<file path="src/rtl/regfile_pkg.sv">
// Shared constants and types for the register-file write-port controller.
package regfile_pkg;

  localparam int NUM_REGS = 32;
  localparam int ADDR_W   = 5;
  localparam int DATA_W   = 32;

  // CLEAR walks registers 1..NUM_REGS-1 writing zero; RUN arbitrates writebacks.
  typedef enum logic {
    CLEAR = 1'b0,
    RUN   = 1'b1
  } state_e;

endpackage

</file>
<file path="src/rtl/rr_arb2.sv">
// Two-way round-robin arbiter. A one-bit priority register picks the winner
// when both requests are present. After any grant (contested or not),
// priority passes to the requester that lost or was idle.
module rr_arb2 (
  input  logic       clk_i,
  input  logic       rst_i,
  input  logic [1:0] req_i,
  input  logic       advance_i,
  output logic [1:0] gnt_o
);

  // 0: requester 0 wins a tie, 1: requester 1 wins a tie
  logic prio_q, prio_d;

  // Grant decode from requests and current priority
  always_comb begin
    gnt_o[0] = req_i[0] & (~req_i[1] | ~prio_q);
    gnt_o[1] = req_i[1] & (~req_i[0] |  prio_q);
  end

  // Priority passes to the other requester after a grant is taken
  always_comb begin
    prio_d = prio_q;
    if (advance_i && gnt_o[0]) begin
      prio_d = 1'b1;
    end else if (advance_i && gnt_o[1]) begin
      prio_d = 1'b0;
    end
  end

  // Priority register, requester 0 favoured out of reset
  always_ff @(posedge clk_i) begin
    if (rst_i) begin
      prio_q <= 1'b0;
    end else begin
      prio_q <= prio_d;
    end
  end

endmodule

</file>
<file path="src/rtl/regfile_wr_arbiter.sv">
// Write-port controller for the integer register file. Shares the single
// write port between the ALU (A) and load-unit (B) writebacks using
// round-robin arbitration, and zero-fills registers 1..NUM_REGS-1 after
// reset or on request, since the register file itself has no reset.
//
// Handshake: a requester holds valid/addr/data stable; a write transfers
// on a rising edge where valid and ready are both high. Ready is
// combinational and is never asserted while clearing or when a clear is
// requested in the same cycle.
module regfile_wr_arbiter #(
  parameter int NUM_REGS = regfile_pkg::NUM_REGS,
  parameter int ADDR_W   = regfile_pkg::ADDR_W,
  parameter int DATA_W   = regfile_pkg::DATA_W
) (
  input  logic              clk_i,
  input  logic              rst_i,
  input  logic              clr_req_i,
  input  logic              a_valid_i,
  input  logic [ADDR_W-1:0] a_addr_i,
  input  logic [DATA_W-1:0] a_data_i,
  output logic              a_ready_o,
  input  logic              b_valid_i,
  input  logic [ADDR_W-1:0] b_addr_i,
  input  logic [DATA_W-1:0] b_data_i,
  output logic              b_ready_o,
  output logic              rd_wren_o,
  output logic [ADDR_W-1:0] rd_addr_o,
  output logic [DATA_W-1:0] rd_data_o,
  output logic              busy_o
);

  import regfile_pkg::*;

  localparam logic [ADDR_W-1:0] LAST_ADDR  = ADDR_W'(NUM_REGS - 1);
  localparam logic [ADDR_W-1:0] FIRST_ADDR = ADDR_W'(1);

  state_e            state_q, state_d;
  logic [ADDR_W-1:0] cnt_q, cnt_d;
  logic              rd_wren_q, rd_wren_d;
  logic [ADDR_W-1:0] rd_addr_q, rd_addr_d;
  logic [DATA_W-1:0] rd_data_q, rd_data_d;

  logic              grant_en;
  logic [1:0]        gnt;

  rr_arb2 u_arb (
    .clk_i     (clk_i),
    .rst_i     (rst_i),
    .req_i     ({b_valid_i & grant_en, a_valid_i & grant_en}),
    .advance_i (grant_en),
    .gnt_o     (gnt)
  );

  // State register
  always_ff @(posedge clk_i) begin
    if (rst_i) begin
      state_q <= CLEAR;
    end else begin
      state_q <= state_d;
    end
  end

  // Next state: leave CLEAR after issuing the last address; a clear request
  // in RUN restarts the walk
  always_comb begin
    state_d = state_q;
    case (state_q)
      CLEAR:   if (cnt_q == LAST_ADDR) state_d = RUN;
      RUN:     if (clr_req_i)          state_d = CLEAR;
      default: state_d = CLEAR;
    endcase
  end

  // FSM outputs: busy flag, grant enable and requester readies
  always_comb begin
    busy_o    = (state_q == CLEAR);
    grant_en  = (state_q == RUN) && !clr_req_i;
    a_ready_o = gnt[0];
    b_ready_o = gnt[1];
  end

  // Datapath next values: clear walk, clear restart, or granted write.
  // A write to register 0 completes the handshake but never enables the port.
  always_comb begin
    cnt_d     = cnt_q;
    rd_wren_d = 1'b0;
    rd_addr_d = rd_addr_q;
    rd_data_d = rd_data_q;
    if (state_q == CLEAR) begin
      rd_wren_d = 1'b1;
      rd_addr_d = cnt_q;
      rd_data_d = '0;
      cnt_d     = cnt_q + FIRST_ADDR;
    end else if (clr_req_i) begin
      cnt_d = FIRST_ADDR;
    end else if (gnt[0]) begin
      rd_wren_d = (a_addr_i != '0);
      rd_addr_d = a_addr_i;
      rd_data_d = a_data_i;
    end else if (gnt[1]) begin
      rd_wren_d = (b_addr_i != '0);
      rd_addr_d = b_addr_i;
      rd_data_d = b_data_i;
    end
  end

  // Clear counter and registered write-port outputs
  always_ff @(posedge clk_i) begin
    if (rst_i) begin
      cnt_q     <= FIRST_ADDR;
      rd_wren_q <= 1'b0;
      rd_addr_q <= '0;
      rd_data_q <= '0;
    end else begin
      cnt_q     <= cnt_d;
      rd_wren_q <= rd_wren_d;
      rd_addr_q <= rd_addr_d;
      rd_data_q <= rd_data_d;
    end
  end

  assign rd_wren_o = rd_wren_q;
  assign rd_addr_o = rd_addr_q;
  assign rd_data_o = rd_data_q;

endmodule
</file>
<file path="config.mk">
export PLATFORM = asap7
export DESIGN_NAME = regfile_wr_arbiter
export DESIGN_NICKNAME = d
export VERILOG_FILES = /design/src/rtl/regfile_pkg.sv /design/src/rtl/rr_arb2.sv /design/src/rtl/regfile_wr_arbiter.sv
export SDC_FILE = /design/constraint.sdc
export NUM_CORES = 1
export LEC_CHECK = 0
export ABC_AREA = 1
export BUFFER_PORTS_ARGS = -buffer_cell BUFx2_ASAP7_75t_R
export CAP_MARGIN = 20
export CORE_MARGIN = 0.75
export CORE_UTILIZATION = 55
export CORNER = BC
export CTS_CLUSTER_DIAMETER = 5
export DETAILED_ROUTE_END_ITERATION = 12
export GPL_TIMING_DRIVEN = 0
export PLACE_DENSITY = 0.87
export SLEW_MARGIN = 5
export SYNTH_ARGS = -nofsm -noshare
export SYNTH_HDL_FRONTEND = slang
export SYNTH_SLANG_ARGS = --single-unit
</file>
<file path="constraint.sdc">
# times in ps, capacitances in fF
create_clock -name clk_i -period 380 [get_ports clk_i]
set_clock_uncertainty 15 [all_clocks]
set_input_delay 76 -clock clk_i [delete_from_list [all_inputs] [get_ports clk_i]]
set_output_delay 76 -clock clk_i [all_outputs]
set_load 2 [all_outputs]
</file>
<file path="asap7_excerpts/config.mk">
# From asap7/config.mk (excerpt)
# A value set with ?= is a default, which the design's own settings replace.
export DONT_USE_CELLS          = *x1p*_ASAP7* *xp*_ASAP7*
export DONT_USE_CELLS          += SDF* ICG*
export MIN_ROUTING_LAYER       ?= M2
export MIN_CLK_ROUTING_LAYER   ?= M4
export MAX_ROUTING_LAYER       ?= M7
</file>
<file path="asap7_excerpts/tech.lef">
# From asap7/lef/asap7_tech_1x_201209.lef (excerpt)
LAYER M1
  TYPE ROUTING ;
  DIRECTION VERTICAL ;
  PITCH 0.036 ;
  WIDTH 0.018 ;
END M1
LAYER M2
  TYPE ROUTING ;
  DIRECTION HORIZONTAL ;
  WIDTH 0.018 ;
  PITCH 0.045 0.036 ;
END M2
LAYER M3
  TYPE ROUTING ;
  DIRECTION VERTICAL ;
  PITCH 0.036 ;
  WIDTH 0.018 ;
END M3
LAYER M4
  TYPE ROUTING ;
  DIRECTION HORIZONTAL ;
  PITCH 0.048 ;
  WIDTH 0.024 ;
END M4
LAYER M5
  TYPE ROUTING ;
  DIRECTION VERTICAL ;
  PITCH 0.048 ;
  WIDTH 0.024 ;
END M5
LAYER M6
  TYPE ROUTING ;
  DIRECTION HORIZONTAL ;
  PITCH 0.064 ;
  WIDTH 0.032 ;
END M6
LAYER M7
  TYPE ROUTING ;
  DIRECTION VERTICAL ;
  PITCH 0.064 ;
  WIDTH 0.032 ;
  TYPE ROUTING ;
  DIRECTION VERTICAL ;
END M7
# From asap7/lef/asap7sc7p5t_28_R_1x_220121a.lef (excerpt)
SITE asap7sc7p5t
  CLASS CORE ;
  SIZE 0.054 BY 0.270 ;
END asap7sc7p5t
</file>
<file path="asap7_excerpts/setRC.tcl">
# From asap7/setRC.tcl (excerpt)
# Resistance in kohm and capacitance in fF, per um of wire. Final timing uses extracted values instead.
set_layer_rc -layer M2 -resistance 4.62311E-02 -capacitance 1.84542E-01
set_layer_rc -layer M3 -resistance 3.63251E-02 -capacitance 1.53955E-01
set_layer_rc -layer M4 -resistance 2.03083E-02 -capacitance 1.89434E-01
set_layer_rc -layer M5 -resistance 1.93005E-02 -capacitance 1.71593E-01
set_layer_rc -layer M6 -resistance 1.18619E-02 -capacitance 1.76146E-01
set_layer_rc -layer M7 -resistance 1.25311E-02 -capacitance 1.47030E-01
set_wire_rc -signal -resistance 3.23151E-02 -capacitance 1.73323E-01
set_wire_rc -clock -resistance 5.13971E-02 -capacitance 1.44549E-01
</file>
<file path="asap7_excerpts/cells.lib">
/* An excerpt, not the whole library; the values are those that the flow read. Cells: for some kinds
   of gate, the type with the most instances after synthesis of the first run. Some cells of the
   worst setup path after layout of the first run are included. Delay tables are given for some arcs
   of that path, cut to the rows and columns near its slews and loads. The other tables are samples,
   cut to their first index points. Units and nominal conditions, the same in each file, are given
   once. Other cells, attributes and tables are omitted. */
/* asap7/lib/NLDM/asap7sc7p5t_AO_RVT_FF_nldm_211120.lib.gz */
library (asap7sc7p5t_AO_RVT_FF_nldm_211120) {
  delay_model : table_lookup;
  capacitive_load_unit (1,ff);
  leakage_power_unit : "1pW";
  time_unit : "1ps";
  voltage_unit : "1V";
  nom_temperature : 0;
  nom_voltage : 0.77;
  operating_conditions (PVT_0P77V_0C) {
    process : 1;
    temperature : 0;
    voltage : 0.77;
  }
  cell (AOI21x1_ASAP7_75t_R) {
    area : 0.11664;
    leakage_power () {
      value : 80.7926;
    }
    pin (Y) {
      direction : output;
      function : "(!A1 * !B) + (!A2 * !B)";
    }
    pin (A1) {
      direction : input;
      capacitance : 1.23979;
    }
    pin (A2) {
      direction : input;
      capacitance : 1.08977;
    }
    pin (B) {
      direction : input;
      capacitance : 1.24162;
    }
  }
}
/* asap7/lib/NLDM/asap7sc7p5t_INVBUF_RVT_FF_nldm_220122.lib.gz */
library (asap7sc7p5t_INVBUF_RVT_FF_nldm_211120) {
  lu_table_template (delay_template_7x7_x1) {
    variable_1 : input_net_transition;
    variable_2 : total_output_net_capacitance;
  }
  cell (BUFx12f_ASAP7_75t_R) {
    area : 0.26244;
    pin (Y) {
      direction : output;
      function : "A";
      timing () {
        related_pin : "A";
        timing_sense : positive_unate;
        timing_type : combinational;
        cell_fall (delay_template_7x7_x1) {
          index_1 ("10, 20, 40");
          index_2 ("5.76, 11.52, 23.04");
          values ( \
            "13.8548, 15.603, 18.5397", \
            "16.8647, 18.6264, 21.5805", \
            "21.2243, 23.0763, 26.1282" \
          );
        }
      }
    }
    pin (A) {
      direction : input;
      capacitance : 2.60175;
    }
  }
  cell (BUFx2_ASAP7_75t_R) {
    area : 0.0729;
    pin (Y) {
      direction : output;
      function : "A";
      timing () {
        related_pin : "A";
        timing_sense : positive_unate;
        timing_type : combinational;
        cell_fall (delay_template_7x7_x1) {
          index_1 ("10, 20, 40");
          index_2 ("1.44, 2.88, 5.76");
          values ( \
            "15.033, 17.2451, 21.0313", \
            "18.1586, 20.3794, 24.1683", \
            "22.9131, 25.2633, 29.1814" \
          );
        }
      }
    }
    pin (A) {
      direction : input;
      capacitance : 0.577042;
    }
  }
  cell (INVx1_ASAP7_75t_R) {
    area : 0.04374;
    leakage_power () {
      value : 32.6162;
    }
    pin (Y) {
      direction : output;
      function : "!A";
    }
    pin (A) {
      direction : input;
      capacitance : 0.683716;
    }
  }
}
/* asap7/lib/NLDM/asap7sc7p5t_SIMPLE_RVT_FF_nldm_211120.lib.gz */
library (asap7sc7p5t_SIMPLE_RVT_FF_nldm_250407) {
  lu_table_template (delay_template_7x7) {
    variable_1 : input_net_transition;
    variable_2 : total_output_net_capacitance;
  }
  cell (NAND2x2_ASAP7_75t_R) {
    area : 0.1458;
    pin (Y) {
      direction : output;
      function : "(!A) + (!B)";
      timing () {
        related_pin : "B";
        timing_sense : negative_unate;
        timing_type : combinational;
        cell_rise (delay_template_7x7) {
          index_1 ("20, 40");
          index_2 ("5.76, 11.52");
          values ( \
            "17.418, 25.23", \
            "22.9483, 32.1045" \
          );
        }
      }
    }
    pin (A) {
      direction : input;
      capacitance : 2.09909;
    }
    pin (B) {
      direction : input;
      capacitance : 2.22176;
    }
  }
  cell (NOR2x2_ASAP7_75t_R) {
    area : 0.1458;
    pin (Y) {
      direction : output;
      function : "(!A * !B)";
      timing () {
        related_pin : "B";
        timing_sense : negative_unate;
        timing_type : combinational;
        cell_fall (delay_template_7x7) {
          index_1 ("10, 20, 40");
          index_2 ("5.76, 11.52");
          values ( \
            "12.7118, 19.545", \
            "15.7468, 22.679", \
            "20.1329, 28.7236" \
          );
        }
      }
    }
    pin (A) {
      direction : input;
      capacitance : 2.10831;
    }
    pin (B) {
      direction : input;
      capacitance : 2.22658;
    }
  }
}
/* asap7/lib/NLDM/asap7sc7p5t_SEQ_RVT_FF_nldm_220123.lib */
library (asap7sc7p5t_SEQ_RVT_FF_nldm_220123) {
  lu_table_template (delay_template_7x7) {
    variable_1 : input_net_transition;
    variable_2 : total_output_net_capacitance;
  }
  power_lut_template (passive_power_template_7x1) {
    variable_1 : input_transition_time;
  }
  cell (DFFHQNx1_ASAP7_75t_R) {
    area : 0.2916;
    leakage_power () {
      value : 150.698;
    }
    pin (QN) {
      direction : output;
      function : "IQN";
      timing () {
        related_pin : "CLK";
        timing_sense : non_unate;
        timing_type : rising_edge;
        cell_rise (delay_template_7x7) {
          index_1 ("10, 20, 40");
          index_2 ("1.44, 2.88, 5.76");
          values ( \
            "38.6193, 44.0722, 53.2093", \
            "41.225, 46.6707, 55.7888", \
            "44.9369, 50.3807, 59.4977" \
          );
        }
      }
    }
    pin (CLK) {
      direction : input;
      capacitance : 0.52201;
      internal_power () {
        when : "(!D * !QN)";
        fall_power (passive_power_template_7x1) {
          index_1 ("5, 10");
          values ( \
            "0.729938, 0.724046" \
          );
        }
      }
    }
    pin (D) {
      direction : input;
      capacitance : 0.62135;
    }
    ff (IQN,IQNN) {
      clocked_on : "CLK";
      next_state : "!D";
    }
  }
}
</file>
# Yosys cells after proc, flatten, opt, wreduce, memory -nomap -nowiden
# Index checks and enable logic that the tools add are counted.
# Widths: inputs -> output; s select.
word_totals:
  regBits: 45
  latch_bits: 0
  ramBits: 0
  rom_bits: 0
  input_bits: 79
  out_inout_bits: 41
  elab_cells: 50
  n_memories: 0
op_classes:
  n_addsub: 1
  multipliers: 0
  div_mod_pow: 0
  order_cmp: 0
  eq_ne: 4
  n_shift: 0
  n_mux: 17
  n_bitwise: 11
  n_reduce_logical: 11
ops:
  columns: ["op", "count"]
  rows:
  - ["$mux 32", 2]
  - ["$mux 5", 6]
  - ["$reduce_bool 5->1", 2]
  - ["$mux 1", 8]
  - ["$add 5x1->5 const B", 1]
  - ["$eq 5x5->1 const B", 1]
  - ["$not 1->1", 5]
  - ["$and 1x1->1", 4]
  - ["$ne 2x2->1 const B", 2]
  - ["$reduce_and 2->1", 2]
  - ["$reduce_bool 2->1", 2]
  - ["$logic_and 1x1->1", 3]
  - ["$ne 3x3->1 const B", 1]
  - ["$or 1x1->1", 2]
  - ["$pmux 1 s2", 1]
  - ["$reduce_or 2->1", 1]
  - ["$logic_not 1->1", 1]

# Longest topological paths before layout
# Gate-level depths: netlist of the first run.
depth:
  depth_word: 10
  depth_mapped: 8
  mapped_depth_nobuf: 6

# Hierarchy
# Synthesis of the first run repeated with hierarchy kept, for this count alone.
hier_totals:
  hier_cells: 328
  hier_area_um2: 39.687
by_module_without_submodules:
  columns: ["mod", "n_inst", "cells_per_inst", "area_per_inst_um2", "seq_area_each_um2"]
  rows:
  - ["regfile_wr_arbiter", 1, 317, 38.491, 12.830]
  - ["rr_arb2", 1, 11, 1.196, 0.292]

# Least setup slack after synthesis of the first run
# No wires, ideal clock.
synth_timing:
  path_kind: "input to output"
  from: "input clr_req_i"
  to: "output a_ready_o"
  arrival_ps: 163.6
  required_ps: 289.0
  setup_slack_ps: 125.4
  path_stages: 5
  n_path_buf: 2
  path_cell_list: "NOR2x2 -> NAND2x2 -> NOR2x2 -> BUFx12f -> BUFx12f"
synth_via:
  elab_chain_len: 6
  word_cells_on_any_way: 7
  classes_between: "bitwise (5); reduce/logical (2)"
synth_lines:
  columns: ["element", "line_no", "rtl"]
  rows:
  - ["from (decl)", "regfile_wr_arbiter.sv:17", "input logic clr_req_i,"]
  - ["$logic_not 1->1 (*)", "regfile_wr_arbiter.sv:77", "grant_en = (state_q == RUN) && !clr_req_i;"]
  - ["$logic_and 1x1->1 (*)", "regfile_wr_arbiter.sv:77", null]
  - ["$and 1x1->1", "regfile_wr_arbiter.sv:49", ".req_i ({b_valid_i & grant_en, a_valid_i & grant_en}),"]
  - ["$not 1->1", "rr_arb2.sv:17", "gnt_o[0] = req_i[0] & (~req_i[1] | ~prio_q);"]
  - ["$or 1x1->1", "rr_arb2.sv:17", null]
  - ["$and 1x1->1 (*)", "rr_arb2.sv:17", null]
  - ["to (decl)", "regfile_wr_arbiter.sv:21", "output logic a_ready_o,"]
# Mark *: on every way between the ends. The rest lies on a longest branch, timed or not.

# Final worst setup path of the first run
layout_timing:
  from: "register state_q"
  to: "output a_ready_o"
layout_via:
  elab_chain_len: 5
  word_cells_on_any_way: 6
  classes_between: "bitwise (5); reduce/logical (1)"
layout_lines:
  columns: ["element", "line_no", "rtl"]
  rows:
  - ["from (decl)", "regfile_wr_arbiter.sv:37", "state_e state_q, state_d;"]
  - ["from (signal assigned)", "regfile_wr_arbiter.sv:59", "state_q <= state_d;"]
  - ["$logic_and 1x1->1 (*)", "regfile_wr_arbiter.sv:77", null]
  - ["$and 1x1->1", "regfile_wr_arbiter.sv:49", null]
  - ["$not 1->1", "rr_arb2.sv:17", null]
  - ["$or 1x1->1", "rr_arb2.sv:17", null]
  - ["$and 1x1->1 (*)", "rr_arb2.sv:17", null]
# Marks and branches as above.

# Cells and area after synthesis of the first run, for the excerpt's cell types
synth_cells_by_type:
  columns: ["cell_type", "count", "total_area_um2"]
  rows:
  - ["INVx1", 123, 5.380]
  - ["AOI21x1", 85, 9.914]
  - ["DFFHQNx1", 45, 13.122]
  - ["BUFx12f", 4, 1.050]
  - ["BUFx2", 3, 0.219]
  - ["NOR2x2", 2, 0.292]
  - ["NAND2x2", 1, 0.146]
  - ["types not in the excerpt (17)", 122, 12.772]
  - ["total", 385, 42.894]

# Slew, load and delay along the final worst setup path of the first run
# Extracted parasitics: loads include the wires, and delays are computed at the effective capacitance, not at the whole load.
layout_launch:
  path_kind: "register to output"
  launch_clk_at_ps: 41.1
layout_path_arcs:
  columns: ["cell_type", "pins", "edges", "wire_delay_in_ps", "input_slew_ps", "fanout", "load_fF", "cell_delay_ps"]
  rows:
  - ["DFFHQNx1", "CLK to QN", "rise to rise", 0.0, 31.5, 2, 1.98, 45.4]
  - ["BUFx6f", "A to Y", "rise to rise", 0.1, 20.7, 5, 7.89, 17.7]
  - ["NOR2x2", "A to Y", "rise to fall", 1.2, 12.8, 5, 5.95, 14.7]
  - ["NAND2x2", "B to Y", "fall to rise", 0.4, 20.2, 6, 9.69, 22.5]
  - ["NOR2x2", "B to Y", "rise to fall", 0.6, 35.9, 4, 7.27, 20.9]
  - ["BUFx12f", "A to Y", "fall to fall", 0.8, 27.7, 10, 16.49, 21.1]
  - ["BUFx12f", "A to Y", "fall to fall", 1.0, 13.5, 10, 11.68, 15.8]
  - ["BUFx2", "A to Y", "fall to fall", 1.6, 11.3, 1, 2.21, 16.5]
layout_path_end:
  arrival_ps: 221.7
  required_ps: 289.0
  setup_slack_ps: 67.3

==> run metrics, run 1 <==
outcome=complete, no violations; worst-margin pin slew=60.17 ps; WP data arrival=between 200 and 250 ps; post-layout util=0.7115; hold path endpoint=rd_data_o[11]; Worst Hold Launch=b_data_i[11]; Critical Path RT=between 200 and 300 ps; Iteration-0 DRC Markers=between 50 and 60; Pwr Density=approximately 6100 nW/um^2; Num CTS Buffers=5; Rel. slew slack=0.8120; setup TNS=0 ps; post-synth top area share=0.3059; # hold bufs at CTS=0; max cap viols=0; ANT nets after route=0; worst r2r src=state_q; register-to-register setup slack=between 150 and 200 ps; I/O pins=120; Top delay family on crit path=buffers and inverters; top post-synthesis cells by area=DFFHQNx1 (31%), AOI21x1 (23%), INVx1 (13%), OAI21x1 (11%), NAND2x1 (8.0%); busiest grt layer=M3; Clock Sinks=45; WS Path Type=reg2out; Post-Syn Area=approximately 43 um^2; M4 Use GR=0.03258; Yosys warnings=1; Cell Count Post-Placement=567; total gr overflow=0; total routed wirelength=around 800 um; Register-to-Register Path Depth=8; Die Y=around 10 um; largest net degree at the start of global routing=15; CP Launch Type=flip-flop; Placer Congestion=0.5309; final instance area=roughly 54 um^2; hold crit path type=in2reg; clock root cell=BUFx2; Hold Fails Final Rpt=0; Max Clock Freq=around 3200 MHz; worst setup margin=between 60 and 70 ps; clk slew on worst S/H paths=between 30 and 40 ps; number of buffers inserted by port buffering=around 120; RSZ-0062 raised after global routing=no; vias per std cell=between 5 and 6; Core Box Area=76.05 um^2; routed via count=about 3200; hold path depth=3; Worst path slowest cell=DFFHQNx1; H-tree levels=2; worst-path cell chain=BUFx6f, NOR2x2, NAND2x2, NOR2x2, BUFx12f, BUFx12f, BUFx2; first-pass GRT wire length=1.401 mm; number of synthesized register bits=45; Die W=between 10 and 15 um; Yosys cell types=24; Crit. End Element=output pin; die area=between 100 and 150 um^2; Ant. Diodes=0; Final Power=between 0.3 and 0.4 mW; share of layout cells above drive strength 1=0.3033; Tcrit/Tclk final=0.8229; worst-path fanout max=10; Placement Setup Slack=around 80 ps; post-CTS sizing=0; final setup vio count=0; average size of a mapped cell=roughly 0.11 um^2; post-CTS setup buffer count=0; Pre-Repair DR Iteration Count=2; clock buffer depth=2; initial core utilization=0.5640; hold_ws=around 31 ps; Clk Latency, worst-skew pair=between 40 and 50 ps; fin crit period=around 310 ps; vias in the first global route=between 3000 and 4000; LEAKAGE=~32 nW; sequential area share after synthesis=0.3059; CTS tree=done; peak supply drop=around 2.4 mV; Nets=just under 600; Post-DP Area=about 53 um^2; hpwl dp=679.8 um; Syn Inst Count=385; DRC=0; Routed WL per cell=1.395 um; Post-Syn Nets=around 460; CP max stage delay=45 ps; M3 Use GR=0.1998; final non-filler cell total=roughly 580; M2 usage=0.1996; row cnt=32; Buf+Inv Stages, Crit Path=4; Area growth, synth to finish=26.14%; max-slew violations=0; FF-to-FF End=rd_data_o[31]; Yosys top cell by area=DFFHQNx1; Total Routing Usage GR=0.09775
==> tightest hold or removal path, stage by stage <==
cell and delay (ps):
BUFx2 11, OAI21x1 9, AOI21x1 6
==> cell usage in the layout, fill, tap and decap left out, drive strengths merged <==
cell type / instances
OR4: 1
OA21: 1
AOI21: 85
OAI21: 40
NOR2: 14
DFFHQN: 45
OA211: 1
NOR3: 6
NAND2: 40
INV: 127
AND3: 2
AND2: 3
AO21: 2
AND4: 1
OR2: 1
BUF: 142
==> logic make-up after synthesis <==
family | Yosys count | share of synthesized area
AOI/OAI and AO/OA | 129 | 0.3491
buffers and inverters | 143 | 0.1900
and+or+nand+nor | 68 | 0.1550
DFF | 45 | 0.3059
==> final cells by class <==
cell class                 count  area, um^2
fill                         405       21.94
multi-input combinational    197       21.62
sequential                    45       13.12
timing repair buffer         118       8.602
inverter                     125       5.511
buffer                        18       2.639
tap                           64       1.866
clock buffer                   6      0.5978
clock inverter                 2      0.1458
==> worst max-delay path by stage <==
| stage | to | depth (start not counted) | startpoint | slack (ps) |
|---|---|---|---|---|
| 2_1_floorplan | a_ready_o | 5 | clr_req_i | 125 |
| 3_3_place_gp | a_ready_o | 7 | clr_req_i | 82 |
| 3_5_place_dp | a_ready_o | 7 | clr_req_i | 80 |
| 4_1_cts | a_ready_o | 7 | state_q | 67 |
| 5_1_grt | a_ready_o | 7 | state_q | 58 |
| 6_report | a_ready_o | 7 | state_q | 67 |
==> Yosys cell counts, drive strengths merged <==
master,instances
DFFHQN,45
AOI21,85
OAI21,40
OR4,1
OA211,1
AND3,2
NAND2,40
AND4,1
AND2,3
OA21,1
AO21,2
BUF,18
INV,125
NOR2,14
NOR3,6
OR2,1
==> power by group <==
part / internal [mW] / leakage (nW) / switching [mW] / total, mW
clock: 0.0390 / 0.544 / 0.0612 / 0.100
combinational: 0.0238 / 24.6 / 0.0229 / 0.0467
sequential: 0.180 / 7.37 / 0.00195 / 0.182
total: 0.243 / 32.5 / 0.0860 / 0.329
==> sequential cells by signal (all words and copies together) (netlist names) <==
signal        flops
rd_data_o        32
cnt_q             5
rd_addr_o         5
rd_wren_o         1
state_q           1
u_arb.prio_q      1
==> per-layer routing <==
| metal | up-vias | wire, um |
|---|---|---|
| M1 | 1403 | - |
| M2 | 1583 | 285 |
| M3 | 177 | 386 |
| M4 | 62 | 75 |
| M5 | 0 | 54 |
| M6 | 0 | 0 |
| M7 | - | 0 |
Power figures use the tool's default switching activity.
==> run 2, diff against run 1 <==
CORE_UTILIZATION = 52   (was 55)
PLACE_DENSITY = 0.83   (was 0.87)
clock period = 298 ps   (was 380 ps; I/O delays follow)
==> run 2 against run 1 <==
Combinational power rose by 28%. First-iteration DRC count down 36%. Hold slack worse by 16 ps. Sequential cell count is the same. Largest cell class unchanged. Die area rose by 4.9%. Count of clock-buffer cells in the layout did not move. Clock power rose by 23%. Register-to-register slack got worse by 79 ps. Final area rose by 0.30%. Wire length up 1.2%.
==> run metrics, run 2 (synthesis gave the netlist of run 1 again) <==
worst-path fanout max=10; Total Routing Usage GR=0.09237; max reg flops=32; final setup vio count=0; Psw=approximately 0.11 mW; hold crit path type=in2reg; Register-to-Register Path Depth=7; Clk Latency, worst-skew pair=40 ps; Nets=about 600; max cap viols=0; number of buffers inserted by port buffering=~120; peak supply drop=2.389 mV; CP max stage delay=~45 ps; Area growth, synth to finish=26.51%; Final Power=about 0.41 mW; total gr overflow=0; H-tree levels=2; initial core utilization=0.5307; Hold Fails Final Rpt=0; clk slew on worst S/H paths=between 30 and 40 ps; WP data arrival=between 200 and 250 ps; CTS tree=done; hold path depth=3; Clock power frac=0.296; row cnt=33; Pwr Density=7632 nW/um^2; Flop pwr share=0.560; commonest non-fill, non-tap cells in the layout=BUFx2 (126), INVx1 (123), AOI21x1 (85); fillcell total=445; Crit. End Element=output pin; share of layout cells above drive strength 1=0.3047; DRC=0; Clock Sinks=45; Critical Path RT=about 220 ps; # hold bufs at CTS=0; LEAKAGE=~33 nW; Core Box Area=80.83 um^2; max-slew violations=0; setup TNS=0 ps; ANT nets after route=0; largest net degree at the start of global routing=14; FF-to-FF End=rd_data_o[28]; worst-margin pin slew=57.59 ps; sw frac=0.2577; hold path endpoint=rd_data_o[8]; Num CTS Buffers=5; Die W=between 10 and 15 um; Ant. Diodes=0; post-CTS sizing=0; I/O pins=120; Die Y=roughly 11 um; hpwl dp=698 um; clock buffer depth=2; register-to-register setup slack=approximately 95 ps; Internal Pwr Total=0.3074 mW; Logic pwr share=0.144; first-pass GRT wire length=between 1 and 1.5 mm; worst-path cell chain=BUFx6f, NOR2x2, NAND2x2, NOR2x2, BUFx12f, BUFx12f, BUFx2; RSZ-0062 raised after global routing=no; worst r2r src=state_q; Placer Congestion=0.5283; total routed wirelength=between 800 and 900 um; most common cell after layout, fill and taps aside=BUFx2; outcome=complete, no violations; routed via count=between 3000 and 4000; die area=roughly 110 um^2; WS Path Type=reg2out; post-CTS setup buffer count=0; Routed WL per cell=between 1 and 1.5 um; Rel. slew slack=0.8200; hold_ws=between 15 and 20 ps; vias in the first global route=3346; Worst Hold Launch=b_data_i[8]; Tcrit/Tclk final=0.9522; Worst path slowest cell=DFFHQNx1; clock root cell=BUFx2; CP Launch Type=flip-flop; vias per std cell=roughly 5.6; Iteration-0 DRC Markers=34; Pre-Repair DR Iteration Count=2; fin crit period=between 200 and 300 ps; Max Clock Freq=roughly 3500 MHz
[run 2: changes by cell type in the layout (fill, tap and decap cells not counted), sizes merged]
cell / before / now
INV: 127 / 126
BUF: 142 / 144
[run 2: metal layers]
layer	wire [um]	up-vias	part of all wire	track usage
M1	-	1406	-	-
M2	292	1598	0.36	0.1964
M3	390	173	0.48	0.1855
M4	79	72	0.097	0.03253
M5	50	0	0.062	0.03501
M6	0	0	0	0
M7	0	-	0	0
[run 2: area by class of cell]
type	count	area, um^2	share of cell area
timing repair buffer	120	8.777	0.1617
multi-input combinational	197	21.62	0.3984
clock inverter	1	0.07290	0.001343
tap	66	1.925	0.03546
inverter	125	5.511	0.1016
clock buffer	6	0.5978	0.01102
buffer	18	2.639	0.04863
sequential	45	13.12	0.2418
[run 2: how the worst max path moves through the flow]
stage | startpoint | depth (start not counted) | end
floorplan | state_q | 6 | a_ready_o
global placement | clr_req_i | 7 | a_ready_o
detailed placement | clr_req_i | 7 | a_ready_o
CTS | state_q | 7 | a_ready_o
global route | state_q | 7 | a_ready_o
finish | state_q | 7 | a_ready_o
[run 2: power groups by stage]
| stage | clock network, mW | registers [mW] | logic (mW) |
|---|---|---|---|
| 4_1_cts | 0.124 | 0.232 | 0.0601 |
| 3_3_place_gp | 0 | 0.241 | 0.0592 |
| 5_1_grt | 0.129 | 0.232 | 0.0629 |
| 2_1_floorplan | 0 | 0.241 | 0.0297 |
| 6_report | 0.123 | 0.232 | 0.0597 |
| 3_5_place_dp | 0 | 0.241 | 0.0600 |
[run 2: stage by stage]
step	cell area (um^2)	instances	utilization	setup slack, ps
floorplan	42.89	385	-	69.85
global placement	53.42	569	0.6609	31.45
detailed placement	53.42	569	0.6609	30.33
CTS	54.09	576	0.6692	2.880
global route	54.27	578	0.6714	6.611
finish	54.27	578	0.6714	14.24
[run 2: worst max-delay path: cells and delay by family (launching register included)]
family / cells / cell delay (ps)
buffers and inverters: 4 / 70
DFF: 1 / 45
and+or+nand+nor: 3 / 48
